===== src/rtl/data_memory_ws.sv =====
// Wait-state data memory with busy/valid handshake, self-clear sweep after reset,
// read-during-write policy and out-of-range detection. Optional parity: DMEM_PARITY_EN.
module data_memory_ws #(
  parameter int unsigned DATA_W      = 8,
  parameter int unsigned ADDR_W      = 8,
  parameter int unsigned DEPTH       = 256,
  parameter int unsigned WAIT_STATES = 0,
  parameter int unsigned RDW_MODE    = 0
) (
  input  logic              clk,
  input  logic              rst,
  input  logic              en_drd,
  input  logic              en_dwr,
  input  logic [ADDR_W-1:0] mem_addr,
  input  logic [DATA_W-1:0] mem_din,
  output logic [DATA_W-1:0] mem_dout,
  output logic              mem_valid,
  output logic              mem_busy,
  output logic              mem_err,
  output logic              mem_perr
);

  localparam int unsigned IDX_W = (DEPTH > 1) ? $clog2(DEPTH) : 1;
  localparam int unsigned CNT_W = 4;

  typedef enum logic [1:0] {ST_CLEAR, ST_IDLE, ST_WAIT} state_t;

  state_t            state_q, state_d;
  logic [ADDR_W-1:0] sweep_q, sweep_d;
  logic [CNT_W-1:0]  cnt_q, cnt_d;
  logic [ADDR_W-1:0] req_addr_q, req_addr_d;
  logic [DATA_W-1:0] req_din_q, req_din_d;
  logic              req_rd_q, req_rd_d;
  logic              req_wr_q, req_wr_d;
  logic [DATA_W-1:0] dout_q, dout_d;
  logic              valid_q, valid_d;
  logic              err_q, err_d;
  logic              perr_q, perr_d;
  logic              busy_q, busy_d;

  logic [DATA_W-1:0] mem_q [DEPTH];

  logic              done_c;
  logic              acc_rd_c;
  logic              acc_wr_c;
  logic [ADDR_W-1:0] acc_addr_c;
  logic [DATA_W-1:0] acc_din_c;
  logic              acc_oor_c;
  logic [IDX_W-1:0]  acc_idx_c;
  logic [DATA_W-1:0] rd_word_c;
  logic              rd_perr_c;
  logic              wt_c;
  logic              we_c;
  logic [IDX_W-1:0]  we_idx_c;
  logic [DATA_W-1:0] we_data_c;

  // Select which access completes this edge: live inputs (zero wait) or the latched request
  always_comb begin
    done_c     = 1'b0;
    acc_rd_c   = req_rd_q;
    acc_wr_c   = req_wr_q;
    acc_addr_c = req_addr_q;
    acc_din_c  = req_din_q;
    if (state_q == ST_IDLE && WAIT_STATES == 0) begin
      done_c     = en_drd | en_dwr;
      acc_rd_c   = en_drd;
      acc_wr_c   = en_dwr;
      acc_addr_c = mem_addr;
      acc_din_c  = mem_din;
    end else if (state_q == ST_WAIT && cnt_q == '0) begin
      done_c = 1'b1;
    end
  end

  assign acc_oor_c = 32'(acc_addr_c) >= DEPTH;
  assign acc_idx_c = IDX_W'(acc_addr_c);
  assign rd_word_c = acc_oor_c ? '0 : mem_q[acc_idx_c];
  assign wt_c      = acc_wr_c && (RDW_MODE != 0);

`ifdef DMEM_PARITY_EN
  logic par_q [DEPTH];
  logic we_par_c;

  assign rd_perr_c = !acc_oor_c && ((^rd_word_c) != par_q[acc_idx_c]);
  assign we_par_c  = (state_q == ST_CLEAR) ? 1'b0 : ^we_data_c;

  always_ff @(posedge clk) begin
    if (we_c && !rst) par_q[we_idx_c] <= we_par_c;
  end
`else
  assign rd_perr_c = 1'b0;
`endif

  // Next-state, request latch, completion outputs and array write port
  always_comb begin
    state_d    = state_q;
    sweep_d    = sweep_q;
    cnt_d      = cnt_q;
    req_addr_d = req_addr_q;
    req_din_d  = req_din_q;
    req_rd_d   = req_rd_q;
    req_wr_d   = req_wr_q;
    dout_d     = dout_q;
    valid_d    = 1'b0;
    err_d      = 1'b0;
    perr_d     = 1'b0;
    we_c       = 1'b0;
    we_idx_c   = IDX_W'(sweep_q);
    we_data_c  = '0;

    case (state_q)
      ST_CLEAR: begin
        we_c = 1'b1;
        if (sweep_q == ADDR_W'(DEPTH - 1)) state_d = ST_IDLE;
        else sweep_d = sweep_q + ADDR_W'(1);
      end
      ST_IDLE: begin
        if (en_drd || en_dwr) begin
          req_addr_d = mem_addr;
          req_din_d  = mem_din;
          req_rd_d   = en_drd;
          req_wr_d   = en_dwr;
          if (WAIT_STATES != 0) begin
            state_d = ST_WAIT;
            cnt_d   = CNT_W'(WAIT_STATES - 1);
          end
        end
      end
      ST_WAIT: begin
        if (cnt_q != '0) cnt_d = cnt_q - CNT_W'(1);
        else state_d = ST_IDLE;
      end
      default: state_d = ST_CLEAR;
    endcase

    if (done_c) begin
      err_d = acc_oor_c;
      if (acc_wr_c && !acc_oor_c) begin
        we_c      = 1'b1;
        we_idx_c  = acc_idx_c;
        we_data_c = acc_din_c;
      end
      if (acc_rd_c) begin
        valid_d = 1'b1;
        if (!acc_oor_c) begin
          dout_d = wt_c ? acc_din_c : rd_word_c;
          perr_d = rd_perr_c && !wt_c;
        end
      end
    end

    busy_d = (state_d != ST_IDLE);
  end

  // State and output registers
  always_ff @(posedge clk) begin
    if (rst) begin
      state_q    <= ST_CLEAR;
      sweep_q    <= '0;
      cnt_q      <= '0;
      req_addr_q <= '0;
      req_din_q  <= '0;
      req_rd_q   <= 1'b0;
      req_wr_q   <= 1'b0;
      dout_q     <= '0;
      valid_q    <= 1'b0;
      err_q      <= 1'b0;
      perr_q     <= 1'b0;
      busy_q     <= 1'b1;
    end else begin
      state_q    <= state_d;
      sweep_q    <= sweep_d;
      cnt_q      <= cnt_d;
      req_addr_q <= req_addr_d;
      req_din_q  <= req_din_d;
      req_rd_q   <= req_rd_d;
      req_wr_q   <= req_wr_d;
      dout_q     <= dout_d;
      valid_q    <= valid_d;
      err_q      <= err_d;
      perr_q     <= perr_d;
      busy_q     <= busy_d;
    end
  end

  // Storage array; no reset, the clear sweep initialises it
  always_ff @(posedge clk) begin
    if (we_c && !rst) mem_q[we_idx_c] <= we_data_c;
  end

  assign mem_dout  = dout_q;
  assign mem_valid = valid_q;
  assign mem_err   = err_q;
  assign mem_perr  = perr_q;
  assign mem_busy  = busy_q;

endmodule


===== config.mk =====
export PLATFORM = ihp-sg13g2
export DESIGN_NAME = data_memory_ws
export DESIGN_NICKNAME = d
export VERILOG_FILES = /design/src/rtl/data_memory_ws.sv
export SDC_FILE = /design/constraint.sdc
export NUM_CORES = 2
export LEC_CHECK = 0
export BUFFER_PORTS_ARGS = -buffer_cell sg13g2_buf_2
export CORE_MARGIN = 20
export CORE_UTILIZATION = 60
export DETAILED_ROUTE_END_ITERATION = 8
export PLACE_DENSITY_LB_ADDON = 0.05
export RECOVER_POWER = 100
export SETUP_SLACK_MARGIN = 0.05
export SYNTH_ARGS = -nofsm -noshare
export SYNTH_HDL_FRONTEND = slang
export SYNTH_SLANG_ARGS = --single-unit

===== constraint.sdc =====
create_clock -name clk -period 5.3 [get_ports clk]
set_input_delay 0.265 -clock clk [delete_from_list [all_inputs] [get_ports clk]]
set_output_delay 0.265 -clock clk [all_outputs]
set_load 0.005 [all_outputs]

# Word-level counts from Yosys, hierarchy flattened
# Memories as Yosys holds them, arrays and structs flattened. A register that Yosys moved wholly into a read port is not among the register bits.
# Cells that the tools add are included.
# classes
n_addsub	2
mul	0
div_mod_pow	0
magnitude_cmp	0
eq_ne	4
shifts	0
n_mux	19
n_bitwise	3
reduce_logical	12
# op_table
cell	n
8-bit 2-to-1 mux	6
1-bit 2-to-1 mux	10
8-bit by 1-bit adder with 8-bit output, second input constant	1
8-bit == test, second input constant	1
2-bit AND reduction	4
2-bit case mux with 3 select lines	1
4-bit zero test	1
2-bit 2-to-1 mux	2
4-bit nonzero test	1
4-bit by 1-bit subtractor with 4-bit output, second input constant	1
2-bit by 1-bit == test with 1-bit output, second input constant	1
2-bit == test, second input constant	1
1-bit logical AND	2
2-bit zero test	1
2-bit by 1-bit inequality test with 1-bit output, second input constant	1
1-bit inverter	2
2-bit OR reduction	1
1-bit zero test	1
1-bit logical OR	1
1-bit OR	1
# word_totals
register_bits	34
latch_bits	0
ramBits	2048
romBits	0
in_bits	20
output_inout_bits	12
word_cells	50
n_memories	1
# memory_table
memory	words	word_bits	read_ports	rd_clocked_by_memory_dff	wr	line_no	source
mem_q	256	8	1	1	1	41	logic [DATA_W-1:0] mem_q [DEPTH];

# Depth between registers and ports, before layout
# depth
ltp_word	8
mapped_depth	17
ltp_nobuf	9

# Worst setup path before layout
# No wires, ideal clock.
# synth_timing
path_type	flip-flop to flip-flop
start	register state_q[0]
end	register dout_q[4], in the netlist mem_dout[4], read port of mem_q
setup_ps	138
arrival_time_ps	1711
setup_slack_ps	3451
stages_incl_launch_ff	15
n_path_buf	7
cell_sequence	dfrbpq_1 buf_8 nor2b_2 buf_8 buf_8 mux2_1 buf_8 buf_16 buf_8 buf_8 mux4_1 mux2_1 a21oi_1 or4_1 a221oi_1
# synth_via
elab_chain_len	5
elab_cells_between_ends	8
cone_classes	eq/ne: 2; mux: 4; reduce/logical: 2
# synth_lines
element	line_no	source
start: declaration	28	state_t state_q, state_d;
start signal: assignment	171	state_q <= state_d;
2-bit == test	70	end else if (state_q == ST_WAIT && cnt_q == '0) begin
1-bit logical AND	70	
1-bit 2-to-1 mux	70	
1-bit 2-to-1 mux	64	if (state_q == ST_IDLE && WAIT_STATES == 0) begin
2-bit AND reduction (no source line)	n/a	
end: declaration	35	logic [DATA_W-1:0] dout_q, dout_d;
# Several ways; a longest one is shown, not always the timed one.
# A chain may end at the register's enable or synchronous reset.

# Worst setup path in the final report
# layout_timing
start	register state_q[0]
end	memory mem_q[219][7]
# layout_via
elab_chain_len	8
elab_cells_between_ends	19
cone_classes	eq/ne: 2; mux: 14; reduce/logical: 3
# layout_lines
element	line_no	source
2-bit == test	70	
1-bit logical AND	70	
1-bit 2-to-1 mux	70	
1-bit 2-to-1 mux	64	
1-bit 2-to-1 mux	136	if (done_c) begin
1-bit logical AND	188	if (we_c && !rst) mem_q[we_idx_c] <= we_data_c;
1-bit 2-to-1 mux	188	
1-bit 2-to-1 mux (implied by the code)	188	
end: declaration	41	
# Several ways; a longest one is shown, not always the timed one.

==> flow_metrics.env <==
export IMPL_clock_fmax_ghz=0.229
export IMPL_drc_errors=0
export IMPL_numCtsBuffers=343
export IMPL_cts_resized=0
export IMPL_crit_path_cell_trace="nor2b_1 -> buf_1 -> buf_1 -> nand2_1 -> o21ai_1 -> nor2_1 -> a21oi_1 -> nor2_1 -> buf_1 -> nor2b_1 -> mux2_1"
export IMPL_synth_top_area_share_pct=54.4
export IMPL_path_max_fanout=8
export IMPL_ys_seq_area_share_pct=54.4
export IMPL_required_ns=5.63
export IMPL_fillCellCount=13500
export IMPL_min_period_ns=4.37
export IMPL_grt_pass1_wl_um=625000
export IMPL_ys_ff_latch=2090
export IMPL_design_area_um2=212000
export IMPL_nets=10300
export IMPL_first_pass_iters=5
export IMPL_peakVddDrop_mv=4.39
export IMPL_drt_iter0_markers=4568
export IMPL_status="complete, but fails checks"
export IMPL_finalNonFillerCells=10300
export IMPL_maxSlewHeadroom_pct=47.3
export IMPL_slowest_delay_ns=0.86
export IMPL_overflow=0
export IMPL_via_per_inst=6.51
export IMPL_critPathSlowestCell="nor2_1"
export IMPL_timing_rr_start="state_q[0]$_SDFF_PP0_"
export IMPL_start_kind="flip-flop"
export IMPL_holdCritPathClass="in2reg"
export IMPL_placed_cells=9914
export IMPL_die_area_um2=360000
export IMPL_end_kind="flip-flop"
export IMPL_yosys_top_cells_count="2368 x mux2_1, 2090 x dfrbpq_1, 830 x nand2_1"
export IMPL_well_tap_count=0
export IMPL_violations="fanout limit"
export IMPL_clkTransAtPathRegs_ns=0.03
export IMPL_synth_area_per_cell_um2=23.8
export IMPL_finalMaxSlewViolations=0
export IMPL_wl_per_cell_um=43.7
export IMPL_rsz0062_at_grt="false"
export IMPL_cp_num_buf_inv=3
export IMPL_drv_cap=0
export IMPL_syn_inst=7900
export IMPL_grt_usage_pct=15.6
export IMPL_fin_util_pct=68.2
export IMPL_cts_htree_levels=6
export IMPL_multi_input_area_um2=71100
export IMPL_setup_viol=0
export IMPL_die_w_um=600
export IMPL_area_growth_pct=12.6
export IMPL_start_util_pct=60.6
export IMPL_period_share_pct=82.5
export IMPL_finalHoldViolations=0
export IMPL_worstSetupPathType="reg2reg"
export IMPL_cts_tree="done"
export IMPL_worstHoldStart="en_drd"
export IMPL_antenna_found_initial=12
export IMPL_cts_root_buf="buf_16"
export IMPL_drt_total_wl_um=450000
export IMPL_syn_area_um2=188000
export IMPL_yosys_warnings=1
export IMPL_hold_end="req_rd_q$_SDFFE_PP0P_"
export IMPL_synth_most_common_cell="mux2_1"
export IMPL_regArea_um2=102000
export IMPL_clock_skew_ns=0.0156
export IMPL_clk_path_buf_depth=4
export IMPL_detail_route_antenna_nets=0
export IMPL_coreArea_um2=311000
export IMPL_place_area_um2=196000
export IMPL_grt_max_degree=17
export IMPL_worst_hold_path_num_cells=4
export IMPL_postCtsSetupBuffers=0
export IMPL_tns_ns=0
export IMPL_worstPathArrival_ns=4.70
export IMPL_portBuffers=29
export IMPL_first_global_vias=68700
export IMPL_io_pins=32
export IMPL_drive_gt1_share_pct=4.38
export IMPL_reg2reg_setup_slack_ns=0.93
export IMPL_powerDensity_nw_per_um2=173
export IMPL_synth_top_area_cell="dfrbpq_1"
export IMPL_reg2reg_depth=11
export IMPL_route_vias_total=67100
export IMPL_clk_latency_ns=0.47
export IMPL_cts_sinks=2090
export IMPL_r2r_end="mem_q[219][7]$_DFFE_PP_"
export IMPL_ys_top_cells_by_area="dfrbpq_1 54%, mux2_1 23%, mux4_1 4.9%"
export IMPL_leakagePower_nw=7590
export IMPL_tightest_slew_ns=1.32
export IMPL_synthDistinctLibCells=40
export IMPL_rows=147
export IMPL_synth_flop_cell="dfrbpq_1"
export IMPL_crit_family="simple AND/OR/NAND/NOR gates"
export IMPL_crit_top_cell="buf_1"
export IMPL_drv_fanout=2
export IMPL_place_hpwl_um=337000
export IMPL_fp_dieH_um=600
export IMPL_gp_congestion=0.531
## what timing repair did
action	in CTS	in global routing
endpoints found under the setup margin	0	0
hold buffers	18	0
endpoints found under the hold margin	16	0
## per-stage QoR
stage / setup slack, ns / power (mW) / hold slack, ns
5_1_grt: 0.846 / 37.1 / 0.0143
3_3_place_gp: 1.23 / 21.8 / 0.276
6_report: 0.926 / 36.6 / 0.150
2_1_floorplan: 3.45 / 21.7 / 0.264
3_5_place_dp: 1.21 / 21.8 / 0.290
4_1_cts: 1.19 / 36.5 / 0.0104
## worst max path at each step
stage	startpoint	end	slack (ns)	depth (start not counted)
finish	state_q[0]$_SDFF_PP0_	mem_q[219][7]$_DFFE_PP_	0.93	11
global route	state_q[0]$_SDFF_PP0_	mem_q[223][5]$_DFFE_PP_	0.85	11
detailed placement	state_q[0]$_SDFF_PP0_	mem_dout[2]$_SDFFE_PP0P_	1.21	16
CTS	state_q[0]$_SDFF_PP0_	mem_dout[6]$_SDFFE_PP0P_	1.19	15
global placement	state_q[0]$_SDFF_PP0_	mem_dout[2]$_SDFFE_PP0P_	1.23	16
floorplan	state_q[0]$_SDFF_PP0_	mem_dout[4]$_SDFFE_PP0P_	3.45	14
## routing by layer
metal	routed length [um]	track usage (%)	part of all wire (%)
Metal4	23800	1.03	5.3
Metal2	215000	35.6	48
Metal5	2340	0.142	0.52
Metal3	208000	26.4	46
## cell families (layout without fill, tap and decap cells)
logic type             count (synthesis)  in the layout  synth area share (%)
other                                  2           2100               0.00771
XOR/XNOR                               6              6                0.0462
AND/OR/NAND/NOR                     1857           1857                  8.36
multiplexers                        2609           2609                  27.7
flip-flops                          2090           2090                  54.4
AO/OA/AOI/OAI                        366            366                  1.99
buffers and inverters                970           1274                  7.55
## report_power, final
part | internal, mW | switching, mW
Clock | 9.94 | 5.03
Sequential | 21.4 | 0.00184
Combinational | 0.0266 | 0.225
Total | 31.3 | 5.26
## final cells by class
cell class	instances	area share, %
Tie cell	2092	7.16
Inverter	51	0.131
Timing Repair Buffer	861	3.13
Sequential cell	2090	48.3
Antenna cell	8	0.0205
Multi-Input combinational cell	4838	33.5
Clock buffer	362	7.74
## placed cells by master, fill, tap and decap left out, types with 10 or more instances in the layout
cell	n
a221oi_1	46
o21ai_1	146
dfrbpq_1	2090
nor2b_1	58
nand2_1	936
dlygate4sd3_1	18
nor4_1	38
inv_1	51
tiehi	2090
buf_16	362
or2_1	21
nand4_1	71
and2_1	26
mux4_1	241
nor2_1	224
nor3_1	43
and4_1	15
a21o_1	13
nand2b_1	34
buf_1	771
a22oi_1	53
buf_2	61
nand3_1	353
or4_1	10
a21oi_1	104
mux2_1	2368
## tightest hold or removal path, cell delays in order
cell	delay [ns]
buf_2	0.10
and2_1	0.12
a21oi_1	0.06
nor2_1	0.03
## registers in the layout (all words and copies together), names as in the netlist
signal	count
mem_q	2048
mem_dout	8
req_addr_q	8
req_din_q	8
sweep_q	8
cnt_q	4
state_q	2
mem_busy	1
mem_valid	1
req_rd_q	1
req_wr_q	1
(Power assumes the default switching activity.)
